## config.mk

```make
export PLATFORM = asap7
export DESIGN_NAME = rr_arbiter_bin_grant
export DESIGN_NICKNAME = d
export VERILOG_FILES = /design/src/rtl/rr_arbiter_bin_grant.sv
export SDC_FILE = /design/constraint.sdc
export NUM_CORES = 1
export LEC_CHECK = 0
export CORE_MARGIN = 1.2
export CORE_UTILIZATION = 23
export CORNER = BC
export CTS_CLUSTER_SIZE = 30
export DETAILED_ROUTE_END_ITERATION = 6
export DONT_BUFFER_PORTS = 1
export SYNTH_ARGS = -nofsm -noshare
export SYNTH_HDL_FRONTEND = slang
export SYNTH_SLANG_ARGS = --single-unit
```

## constraint.sdc

```tcl
# times in ps, capacitances in fF
create_clock -name clk_i -period 433 [get_ports clk_i]
set_clock_uncertainty 20 [all_clocks]
set_input_delay 86.6 -clock clk_i [delete_from_list [all_inputs] [get_ports clk_i]]
set_output_delay 86.6 -clock clk_i [all_outputs]
set_load 5 [all_outputs]
```

## src/rtl/rr_arbiter_bin_grant.sv

```systemverilog
`default_nettype none
// ============================================================================
// Module   : rr_arbiter_bin_grant
// Purpose  : Round-robin arbiter over ONE_HOT_W requesters. Presents the
//            winner as a registered binary index with a valid/ready
//            handshake. A rotating priority pointer advances past every
//            accepted grant, so fairness holds under continuous contention.
// Revision : 1.0 - initial release
// ============================================================================
module rr_arbiter_bin_grant #(
  parameter int BIN_W     = 4,
  parameter int ONE_HOT_W = 1 << BIN_W
) (
  input  logic                 clk_i,
  input  logic                 rst_i,
  input  logic [ONE_HOT_W-1:0] req_i,
  output logic                 grant_valid_o,
  input  logic                 grant_ready_i,
  output logic [BIN_W-1:0]     grant_idx_o,
  output logic [BIN_W-1:0]     ptr_o
);

  // The index arithmetic relies on natural BIN_W wrap, so the requester
  // count must fill the index space exactly.
  if (ONE_HOT_W != (1 << BIN_W)) begin : g_bad_width
    $error("rr_arbiter_bin_grant: ONE_HOT_W must equal 1<<BIN_W");
  end

  // IDLE: no grant pending. HOLD: idx_q is a grant waiting to be taken.
  typedef enum logic [0:0] {
    IDLE = 1'b0,
    HOLD = 1'b1
  } state_t;

  state_t           state_q, state_d;
  logic [BIN_W-1:0] ptr_q, ptr_d;
  logic [BIN_W-1:0] idx_q, idx_d;

  logic             any_req;
  logic [BIN_W-1:0] next_after_idx;
  logic [BIN_W-1:0] arb_base;
  logic [BIN_W-1:0] winner;
  logic             found;

  assign any_req        = |req_i;
  assign next_after_idx = idx_q + BIN_W'(1);

  // On a transfer the search restarts just past the grant being accepted,
  // which is what allows back-to-back grants without a bubble cycle.
  assign arb_base = (state_q == HOLD) ? next_after_idx : ptr_q;

  // Cyclic priority search starting at arb_base; the sum wraps in BIN_W bits.
  always_comb begin
    winner = arb_base;
    found  = 1'b0;
    for (int i = 0; i < ONE_HOT_W; i++) begin
      logic [BIN_W-1:0] cand;
      cand = arb_base + BIN_W'(i);
      if (!found && req_i[cand]) begin
        winner = cand;
        found  = 1'b1;
      end
    end
  end

  // Next-state logic: grants are sticky while the consumer is not ready.
  always_comb begin
    state_d = state_q;
    ptr_d   = ptr_q;
    idx_d   = idx_q;
    case (state_q)
      IDLE: begin
        if (any_req) begin
          idx_d   = winner;
          state_d = HOLD;
        end
      end
      HOLD: begin
        if (grant_ready_i) begin
          ptr_d = next_after_idx;
          if (any_req) begin
            idx_d = winner;
          end else begin
            state_d = IDLE;
          end
        end
      end
      default: state_d = IDLE;
    endcase
  end

  // State registers; reset drops any pending grant immediately.
  always_ff @(posedge clk_i or posedge rst_i) begin
    if (rst_i) begin
      state_q <= IDLE;
      ptr_q   <= '0;
      idx_q   <= '0;
    end else begin
      state_q <= state_d;
      ptr_q   <= ptr_d;
      idx_q   <= idx_d;
    end
  end

  // Outputs come straight from registers.
  assign grant_valid_o = (state_q == HOLD);
  assign grant_idx_o   = idx_q;
  assign ptr_o         = ptr_q;

endmodule
`default_nettype wire

```

# ---- Word level (Yosys, flattened, before mapping)
# Cells that the tools add are included.
dict set report op_classes {
  n_addsub 16
  order_cmp 16
  n_eq_ne 1
  muxes 69
  bitwise 1
  reduce_logical 32
}
# op n
set ops {}
lappend ops {{< comparator 4 x 5 -> 1 bit, second input constant} 16}
lappend ops {{two-way mux 4 bit} 18}
lappend ops {{binary-select mux 1 bit (select 4 bit)} 16}
lappend ops {{two-way mux 1 bit} 33}
lappend ops {{adder 4 bit, second input constant} 8}
lappend ops {{adder 4 x 3 -> 4 bit, second input constant} 4}
lappend ops {{OR reduction 16 bit} 1}
lappend ops {{logical AND 1 bit} 15}
lappend ops {{zero test 1 bit} 15}
lappend ops {{adder 4 x 1 -> 4 bit, second input constant} 2}
lappend ops {{adder 4 x 2 -> 4 bit, second input constant} 2}
lappend ops {{one-hot mux 4 bit (2 select lines)} 1}
lappend ops {{inequality test 2 bit, second input constant} 1}
lappend ops {{one-hot mux 1 bit (2 select lines)} 1}
lappend ops {{AND reduction 2 bit} 1}
lappend ops {{inverter 1 bit} 1}
dict set report totals {
  reg_bits 9
  in_bits 19
}

# ---- Longest topological paths before layout
# Gate-level depths: netlist of the first run.
dict set report depth {
  ltp_word 53
  mapped_depth 18
  depth_no_buf 13
}

# ---- Worst setup path after synthesis of the first run
# OpenSTA, ideal clock, no wires.
dict set report synth_path {
  path_type {flip-flop to flip-flop}
  from {register idx_q[0], in the netlist grant_idx_o[0]}
  to {register idx_q[3], in the netlist grant_idx_o[3]}
  setup_ps 14.6
  arrival_time_ps 385.5
  required_ps 398.4
  slack_ps 12.9
  path_stages_with_launch 17
  n_path_buf 3
  path_cell_list {DFFASRHQNx1 > BUFx6f > XOR2x1 > OA21x2 > BUFx6f > OA211x2 > AO33x2 > AO221x1 > BUFx6f > NOR2x1 > AND4x2 > AND5x2 > AND3x1 > NAND2x2 > NAND2x1 > AO21x1 > OA21x2}
}
dict set report synth_between {
  elab_chain_len 53
  word_cells_on_any_way 112
  classes_between {add/sub: 16; mux: 66; reduce/logical: 30}
}
# item line
set synth_rtl {}
lappend synth_rtl {{from (decl)} 37} ;# logic [BIN_W-1:0] idx_q, idx_d;
lappend synth_rtl {{from (signal assigned)} 101} ;# idx_q <= idx_d;
lappend synth_rtl {{adder 4 x 1 -> 4 bit *} 46} ;# assign next_after_idx = idx_q + BIN_W'(1);
lappend synth_rtl {{two-way mux 4 bit *} 50} ;# assign arb_base = (state_q == HOLD) ? next_after_idx : ptr_q;
lappend synth_rtl {{branches (longest 47 deep; another with adder 4 x 1 -> 4 bit)} n/a}
lappend synth_rtl {{two-way mux 4 bit *} 59} ;# if (!found && req_i[cand]) begin
lappend synth_rtl {{two-way mux 4 bit *} {73, 81}}
lappend synth_rtl {{two-way mux 4 bit} 79} ;# if (grant_ready_i) begin
lappend synth_rtl {{one-hot mux 4 bit (2 select lines) *} 71} ;# case (state_q)
# Every way passes the cells marked *. The select of a mux whose other input is x is not followed.
# A chain may end at the register's enable or synchronous reset.

# ---- Worst setup path in the final report of the first run
dict set report layout_path {
  from {register idx_q[0], in the netlist grant_idx_o[0]}
  to {register idx_q[2], in the netlist grant_idx_o[2]}
}
# Same word-level chain as after synthesis.

==> impl_metrics.csv, run 1 <==
group,metric,value,unit
place,place_inst,580,
routing,firstDrtPassIters,4,
yosys,synth_seq_area_share,0.0723,
run_status,status,"completed",
die,dieArea,280,sq um
clocking,cts_buffers,3,
place,portBuffers,0,
routing,drt_iter0_markers,167,
clocking,root_buffer,"BUFx4",
yosys,async_flop_share,1.00,
worst_setup_path,end_kind,"flip-flop",
routing,post_drt_wl_per_cell,2.28,microns
place,dp_slack,3.29,ps
layout,syn2layout_area_growth,17.5,%
yosys,synth_compound_area_frac,0.401,
yosys,synthXorXnorAreaFrac,0.0652,
die,io_pins,28,
global_route,grt_max_degree,16,
worst_setup_path,cp-startpoint,"grant_idx_o[0]",
timing,final_hold_viol_count,0,
timing,setup_violations,0,
worst_setup_path,cp_cell_sequence,"BUFx6f -> XOR2x1 -> OA21x2 -> BUFx6f -> AND3x1 -> OR4x2 -> NAND2x1 -> AO21x1 -> AND4x2 -> AND5x2 -> NAND3x1 -> OA211x2 -> AND3x1 -> OR5x1 -> AOI21x1",
die,core,200,sq um
timing,final.setup.tns,0,ps
layout,antenna_cells,0,
timing,tightest_slew,67.8,ps
worst_setup_path,slowest_stage,"DFFASRHQNx1",
yosys,synth_area_per_cell,0.109,sq um
layout,layout_common_cells,"60 x BUFx3, 48 x AND3x1, 44 x OA21x2",
timing,finalCriticalPeriod,426,ps
yosys,yosysWarnings,1,
die,dieHeight,16.7,microns
layout,layout_commonest_cell,"BUFx3",
run,drv_cap,0,
place,hpwl,1140,microns
worst_setup_path,startpoint_type,"flip-flop",
layout,fin_util,0.277,
worst_setup_path,ff2ff_path_depth,15,
global_route,first_global_vias,3982,
worst_setup_path,cp.required,436,ps
die,rows,52,
worst_setup_path,critPathKind,"flip-flop to flip-flop",
clocking,cts_tree,"done",
routing,routed-via-count,4517,
yosys,synthFlopType,"DFFASRHQNx1",
clocking,clockBufferDepth,2,
yosys,yosys.area.top_type,"OA21x2",
yosys,synthTopCellsByArea,"OA21x2 9.5%, AND3x1 9.3%, AO21x1 7.6%, DFFASRHQNx1 7.2%, NAND2x1 5.9%",
layout,drive_above_1_share,0.437,
global_route,grt_pass1_wl,2060,microns
yosys,synth-simple-area-share,0.383,
yosys,ys_types,47,
layout,instances_no_fill,591,
clocking,htree_levels,1,
routing,wl,1350,microns
routing,ant_nets,0,
worst_setup_path,max_stage_delay,42,ps
clocking,cts_hold_buf,0,
clocking,clk_pin_slew,11,ps
yosys,synth_fa_ha_area_frac,0,
routing,via_per_inst,7.64,
timing,fin_ws,7.43,ps
die,start_util,0.236,
worst_setup_path,crit_fanout,10,
clocking,insertion_delay,36,ps
hold_path,hold_class,"primary input to asynchronous set/reset pin",
yosys,synth_area,47.2,sq um
timing,rsz0062_at_grt,"no",
routing,drc_errors,0,
global_route,grt-ovfl-total,0,
yosys,synth_top_area_share,0.0952,
worst_setup_path,arrival,429,ps
yosys,synth_comb_area_leader,"compound AO/OA/AOI/OAI gates",
timing,slew_headroom,0.788,
timing,fin_crit_sh,0.983,
yosys,synth_seq_cells,9,
place,gp_congestion,0.589,
timing,fmax,2.35,GHz
layout,fin_nets,507,
clocking,cts_sinks,9,
timing,drv_slew,0,
die,die_w,16.7,microns
global_route,grt_usage,0.0559,
worst_setup_path,r2r-start,"grant_idx_o[0]",
yosys,synthesis.instances,433,
==> cells in the mapped netlist, types with 5 or more instances <==
cell / instances
AND2x2: 26
AND3x1: 50
AND4x1: 12
AO21x1: 41
AO221x1: 11
AOI21x1: 14
BUFx2: 16
BUFx3: 8
BUFx6f: 5
DFFASRHQNx1: 9
INVx1: 17
NAND2x1: 32
NOR2x1: 11
OA211x2: 17
OA21x2: 44
OAI21x1: 14
OR2x2: 8
OR3x1: 14
OR4x1: 17
OR5x1: 8
XNOR2x2: 12
XOR2x2: 5
==> repair_timing <==
| action | in CTS | in global routing |
|---|---|---|
| setup buffers | 0 | 7 |
| endpoints found under the setup margin | 0 | 4 |
| gates resized for setup | 0 | 5 |
==> registers in the layout, indices dropped and copies added (netlist names) <==
| name | count |
|---|---|
| ptr_o | 4 |
| grant_idx_o | 4 |
| grant_valid_o | 1 |
==> critical path, delay by kind of cell (launching register included) <==
family | cells | cell delay (ps)
buf+inv | 2 | 36
simple gates | 8 | 196
compound gates | 4 | 81
xor+xnor | 1 | 25
flops | 1 | 42
==> per-layer routing <==
metal  track usage  vias to the layer above  wire length (microns)
M1               -                     1738                      -
M2           0.122                     2400                    460
M3           0.122                      354                    692
M4          0.0163                       25                    163
M5         0.00765                        0                     30
M6               0                        0                      0
M7               0                        -                      0
==> worst paths after layout <==
| kind | end | slack (ps) |
|---|---|---|
| worst max-delay path | grant_idx_o[2] | 7 |
| worst min-delay path | ptr_o[3] | 32 |
| worst max register to register | grant_idx_o[2] | 7 |
| worst min register to register | grant_idx_o[1] | 44 |
| max in group asynchronous | grant_idx_o[2] | 351 |
| min in group clk_i | grant_valid_o | 35 |
==> per-stage QoR <==
| step | instance area, sq um | hold WS [ps] |
|---|---|---|
| after floorplan | 47.5 | 41.1 |
| after global placement | 54.2 | 44.1 |
| after detailed placement | 54.2 | 44.3 |
| after CTS | 54.6 | 31.1 |
| after global routing | 55.4 | 31.7 |
| final | 55.4 | 31.9 |
==> area by class of cell <==
class	instances	area, sq um
flip-flops and latches	9	3.41
inverters	18	0.802
repair buffers	73	7.14
clock buffers	4	0.379
tie cells	9	0.394
multi-input cells	374	40.2
well taps	104	3.03
fillers	870	145
==> logic make-up (layout without fill, tap and decap cells) <==
| group | after synthesis | after routing |
|---|---|---|
| flip-flops | 9 | 9 |
| other | 1 | 9 |
| XOR/XNOR | 19 | 19 |
| AO/OA/AOI/OAI | 165 | 165 |
| AND/OR/NAND/NOR | 190 | 190 |
| buffers and inverters | 49 | 95 |
Power of run 1 is not shown: default switching activity piles up to over one toggle a cycle in this logic, so the estimate is an artifact.
==> run 2, diff against run 1 <==
Settings changed: SKIP_CTS_REPAIR_TIMING from default to 1.
Clock period 433 ps to 530 ps, I/O delays scaled along.
==> impl_metrics.csv, run 2 (synthesis results as in run 1) <==
group,metric,value,unit
die,start_util,0.236,
clocking,cts_buffers,3,
clocking,clk_pin_slew,10,ps
global_route,grtUsagem3,0.103,
die,rows,52,
worst_setup_path,rr_endpoint,"grant_idx_o[2]",
worst_setup_path,crit_fanout,19,
worst_setup_path,startpoint_type,"flip-flop",
layout,n_fill_cell,892,
place,hpwl,1030,microns
worst_setup_path,rrSetupSlack,30,ps
routing,via_per_inst,8.28,
hold_path,hold_class,"primary input to asynchronous set/reset pin",
routing,ant_nets,0,
routing,firstDrtPassIters,4,
routing,wl,1260,microns
worst_setup_path,ff2ff_path_depth,12,
routing,drt_iter0_markers,136,
layout,drive_above_1_share,0.337,
global_route,grt-ovfl-total,0,
place,portBuffers,0,
layout,antenna_cells,0,
layout,layout_common_cells,"50 x AND3x1, 44 x OA21x2, 41 x AO21x1",
clocking,insertion_delay,35,ps
global_route,grt_pass1_wl,1930,microns
timing,drv_slew,0,
die,dieArea,280,sq um
clocking,htree_levels,1,
global_route,grt_usage,0.0518,
routing,post_drt_wl_per_cell,2.41,microns
global_route,grt_max_degree,21,
global_route,first_global_vias,3615,
die,io_pins,28,
run_status,status,"completed",
run,drv_cap,0,
worst_setup_path,critPathKind,"flip-flop to flip-flop",
timing,tightest_slew,89.1,ps
routing,routed-via-count,4330,
clocking,cts_sinks,9,
routing,wl_m2,448,microns
global_route,use_m4,0.0146,
timing,fin_hold_ws,50.1,ps
die,dieHeight,16.7,microns
worst_setup_path,end_kind,"flip-flop",
layout,layout_commonest_cell,"AND3x1",
clocking,clockBufferDepth,2,
clocking,cts_tree,"done",
die,core,200,sq um
clocking,root_buffer,"BUFx4",
routing,routed-wl-m3,617,microns
worst_setup_path,cp.required,532,ps
timing,fin_crit_sh,0.944,
timing,final.setup.tns,0,ps
place,gp_congestion,0.596,
timing,rsz0062_at_grt,"no",
timing,setup_violations,0,
timing,fmax,2.00,GHz
timing,slew_headroom,0.722,
routing,wl_m4,164,microns
worst_setup_path,r2r-start,"grant_idx_o[0]",
global_route,top_usage_layer,"M2",
timing,final_hold_viol_count,0,
die,die_w,16.7,microns
timing,finalCriticalPeriod,500,ps
routing,drc_errors,0,
global_route,use_m2,0.125,
layout,syn2layout_area_growth,2.91,%
worst_setup_path,arrival,502,ps
layout,fin_nets,439,
run 2: metal layers:
metal / part of all wire / vias up
M1: - / 1600
M2: 0.36 / 2320
M3: 0.49 / 387
M4: 0.13 / 23
M5: 0.022 / 0
M6: 0 / 0
M7: 0 / -
run 2: critical path, cell delays in order, from the launching register on:
cell and delay, ps:
DFFASRHQNx1 72, XOR2x1 33, OA21x2 44, AO221x1 44, NAND2x1 49, AO21x1 31
AND3x1 44, NAND2x2 14, OR5x1 40, OA211x2 26, AND3x1 13, OR5x1 34
AOI21x1 9
run 2: worst max path at each step:
| stage | from | to | cells after the start |
|---|---|---|---|
| floorplan | req_i[2] | grant_idx_o[3] | 13 |
| global placement | grant_idx_o[0] | grant_idx_o[2] | 12 |
| detailed placement | grant_idx_o[0] | grant_idx_o[2] | 12 |
| CTS | grant_idx_o[0] | grant_idx_o[2] | 12 |
| global route | grant_idx_o[0] | grant_idx_o[3] | 12 |
| finish | grant_idx_o[0] | grant_idx_o[2] | 12 |
run 2: through the flow:
step	worst slack [ps]	cell area, sq um	cells	util
floorplan	109	47.5	441	-
global placement	41.7	48.2	519	0.241
detailed placement	38.8	48.2	519	0.241
CTS	36.8	48.5	523	0.242
global route	17.8	48.5	523	0.242
finish	29.9	48.5	523	0.242
run 2: layout make-up:
class                   instances  area (sq um)  area share
multi-input cells             374          40.1       0.826
flip-flops and latches          9          3.41      0.0703
well taps                     104          3.03      0.0625
inverters                      18         0.802      0.0165
repair buffers                  5         0.437     0.00901
tie cells                       9         0.394     0.00811
clock buffers                   4         0.379     0.00781
Power of run 2 is left out for the same reason.
==> run 3, diff against run 2 <==
Settings changed: ABC_AREA from default to 1.
==> impl_metrics.csv, run 3 <==
group,metric,value,unit
worst_setup_path,cp.depth,21,
yosys,ys_types,34,
routing,wl_m4,63,microns
routing,routed-via-count,3846,
timing,tightest_slew,103,ps
yosys,synth_area,52.4,sq um
worst_setup_path,max_stage_delay,76,ps
yosys,yosysWarnings,1,
routing,wl,1110,microns
place,dp_slack,30.5,ps
clocking,cts_tree,"done",
global_route,grt_max_degree,19,
die,die_w,17.5,microns
clocking,cts_sinks,9,
worst_setup_path,arrival,505,ps
timing,finalCriticalPeriod,503,ps
yosys,synth_top_area_share,0.159,
timing,fmax,1.99,GHz
global_route,grt_usage,0.0441,
yosys,synth_most_common_cell,"NOR2x1",
die,io_pins,28,
clocking,root_buffer,"BUFx4",
clocking,clk_pin_slew,12,ps
routing,wl_m2,479,microns
yosys,synth_commonest_cells,"95 x NOR2x1, 81 x NAND2x1, 62 x OAI21x1, 57 x INVx1, 42 x AOI21x1",
yosys,synthesis.instances,496,
worst_setup_path,end_kind,"flip-flop",
worst_setup_path,ff2ff_path_depth,21,
layout,fin_nets,519,
timing,drv_slew,0,
timing,final.setup.tns,0,ps
timing,rsz0062_at_grt,"no",
die,rows,55,
timing,final_hold_viol_count,0,
routing,drc_errors,0,
routing,ant_nets,0,
yosys,synth_area_per_cell,0.106,sq um
die,core,223,sq um
yosys,synthTopCellsByArea,"NOR2x1 16%, OAI21x1 14%, NAND2x1 14%, AOI21x1 9.3%, DFFASRHQNx1 6.5%",
die,start_util,0.235,
die,dieHeight,17.5,microns
layout,layout_common_cells,"95 x NOR2x1, 81 x NAND2x1, 62 x OAI21x1",
die,dieArea,306,sq um
yosys,synth_seq_area_share,0.0651,
layout,drive_above_1_share,0.178,
layout,fin_util,0.247,
worst_setup_path,path_delay_family,"simple AND/OR/NAND/NOR gates",
layout,syn2layout_area_growth,5.12,%
run_status,status,"completed",
run,drv_cap,0,
clocking,cts_buffers,3,
worst_setup_path,cp_cell_sequence,"OAI21x1 -> BUFx6f -> NAND2x1 -> NAND2x1 -> INVx1 -> OAI21x1 -> AO21x1 -> NAND2x1 -> NOR2x1 -> AOI21x1 -> INVx2 -> NOR3x2 -> NAND3x2 -> NOR3x1 -> NAND3x2 -> NOR2x2 -> NAND3x2 -> INVx1 -> NOR2x1 -> AOI21x1 -> OAI21x1",
routing,drt_iter0_markers,52,
clocking,htree_levels,1,
yosys,yosys.area.top_type,"NOR2x1",
worst_setup_path,cp.required,532,ps
place,portBuffers,0,
yosys,async_flop_share,1.00,
place,hpwl,968,microns
clocking,clockBufferDepth,2,
yosys,synth_seq_cells,9,
layout,antenna_cells,0,
routing,routed-wl-m3,552,microns
worst_setup_path,slowest_stage,"DFFASRHQNx1",
clocking,insertion_delay,36,ps
layout,layout_commonest_cell,"NOR2x1",
worst_setup_path,startpoint_type,"flip-flop",
worst_setup_path,critPathKind,"flip-flop to flip-flop",
hold_path,hold_class,"flip-flop to flip-flop",
routing,firstDrtPassIters,2,
timing,setup_violations,0,
timing,fin_ws,26.9,ps
place,gp_congestion,0.564,
hold_path,hold_depth,2,
global_route,first_global_vias,3473,
routing,post_drt_wl_per_cell,1.82,microns
routing,via_per_inst,6.32,
worst_setup_path,worst-path-buf-inv,4,
worst_setup_path,crit_fanout,18,
global_route,grt-ovfl-total,0,
timing,slew_headroom,0.678,
timing,fin_crit_sh,0.949,
global_route,grt_pass1_wl,1760,microns
yosys,synthFlopType,"DFFASRHQNx1",
==> run 3: changes by cell type after synthesis, moves of 12 or more <==
cell,before,now
OR4x1,17,3
NAND2x1,32,81
BUFx2,16,4
AO21x1,41,22
OR3x1,14,0
AND3x1,50,8
OA21x2,44,12
AOI21x1,14,42
AND2x2,26,14
NOR2x1,11,95
INVx1,17,57
OAI21x1,14,62
OA211x2,17,1
==> run 3: path summary, 6_finish.rpt <==
check | end | slack [ps] | startpoint
worst max register to register | grant_idx_o[2] | 27 | grant_valid_o
min in group asynchronous | grant_idx_o[1] | 50 | rst_i
worst min-delay path | ptr_o[0] | 43 | ptr_o[0]
max in group asynchronous | grant_idx_o[2] | 430 | rst_i
worst max-delay path | grant_idx_o[2] | 27 | grant_valid_o
worst min register to register | ptr_o[0] | 43 | ptr_o[0]
==> run 3: cell type report <==
class	instances	area (sq um)
fill	1027	168
multi-input combinational	404	43.9
sequential	9	3.41
tap	110	3.21
inverter	64	2.96
timing repair buffer	9	0.846
tie	9	0.394
clock buffer	4	0.379
==> run 3: cell families (layout without fill, tap and decap cells) <==
group           after synthesis  in the layout  synth area share
buf+inv                      82             77            0.0965
xor+xnor                     15             15            0.0459
flops                         9              9            0.0651
simple gates                245            245             0.484
other cells                   1              9          0.000834
compound gates              144            144             0.308
==> run 3: metal layers <==
layer  vias to the layer above  part of all wire  GRT usage
M1                        1588                 -          -
M2                        2129              0.43      0.111
M3                         115              0.50     0.0905
M4                          14             0.057    0.00665
M5                           0             0.012    0.00411
M6                           0                 0          0
M7                           -                 0          0
==> run 3: stage by stage <==
stage / hold slack, ps / instance area [sq um] / std cells
finish: 43.0 / 55.1 / 609
detailed placement: 42.5 / 54.7 / 605
global route: 42.9 / 55.1 / 609
CTS: 43.1 / 55.1 / 609
floorplan: 31.8 / 52.8 / 504
global placement: 42.0 / 54.7 / 605
==> run 3: tightest hold or removal path: cells and delay by family, from the launching register on <==
kind | cells | cell delay [ps]
AO/OA/AOI/OAI | 1 | 14
AND/OR/NAND/NOR | 1 | 12
flip-flops | 1 | 49
Power of run 3 is left out for the same reason.
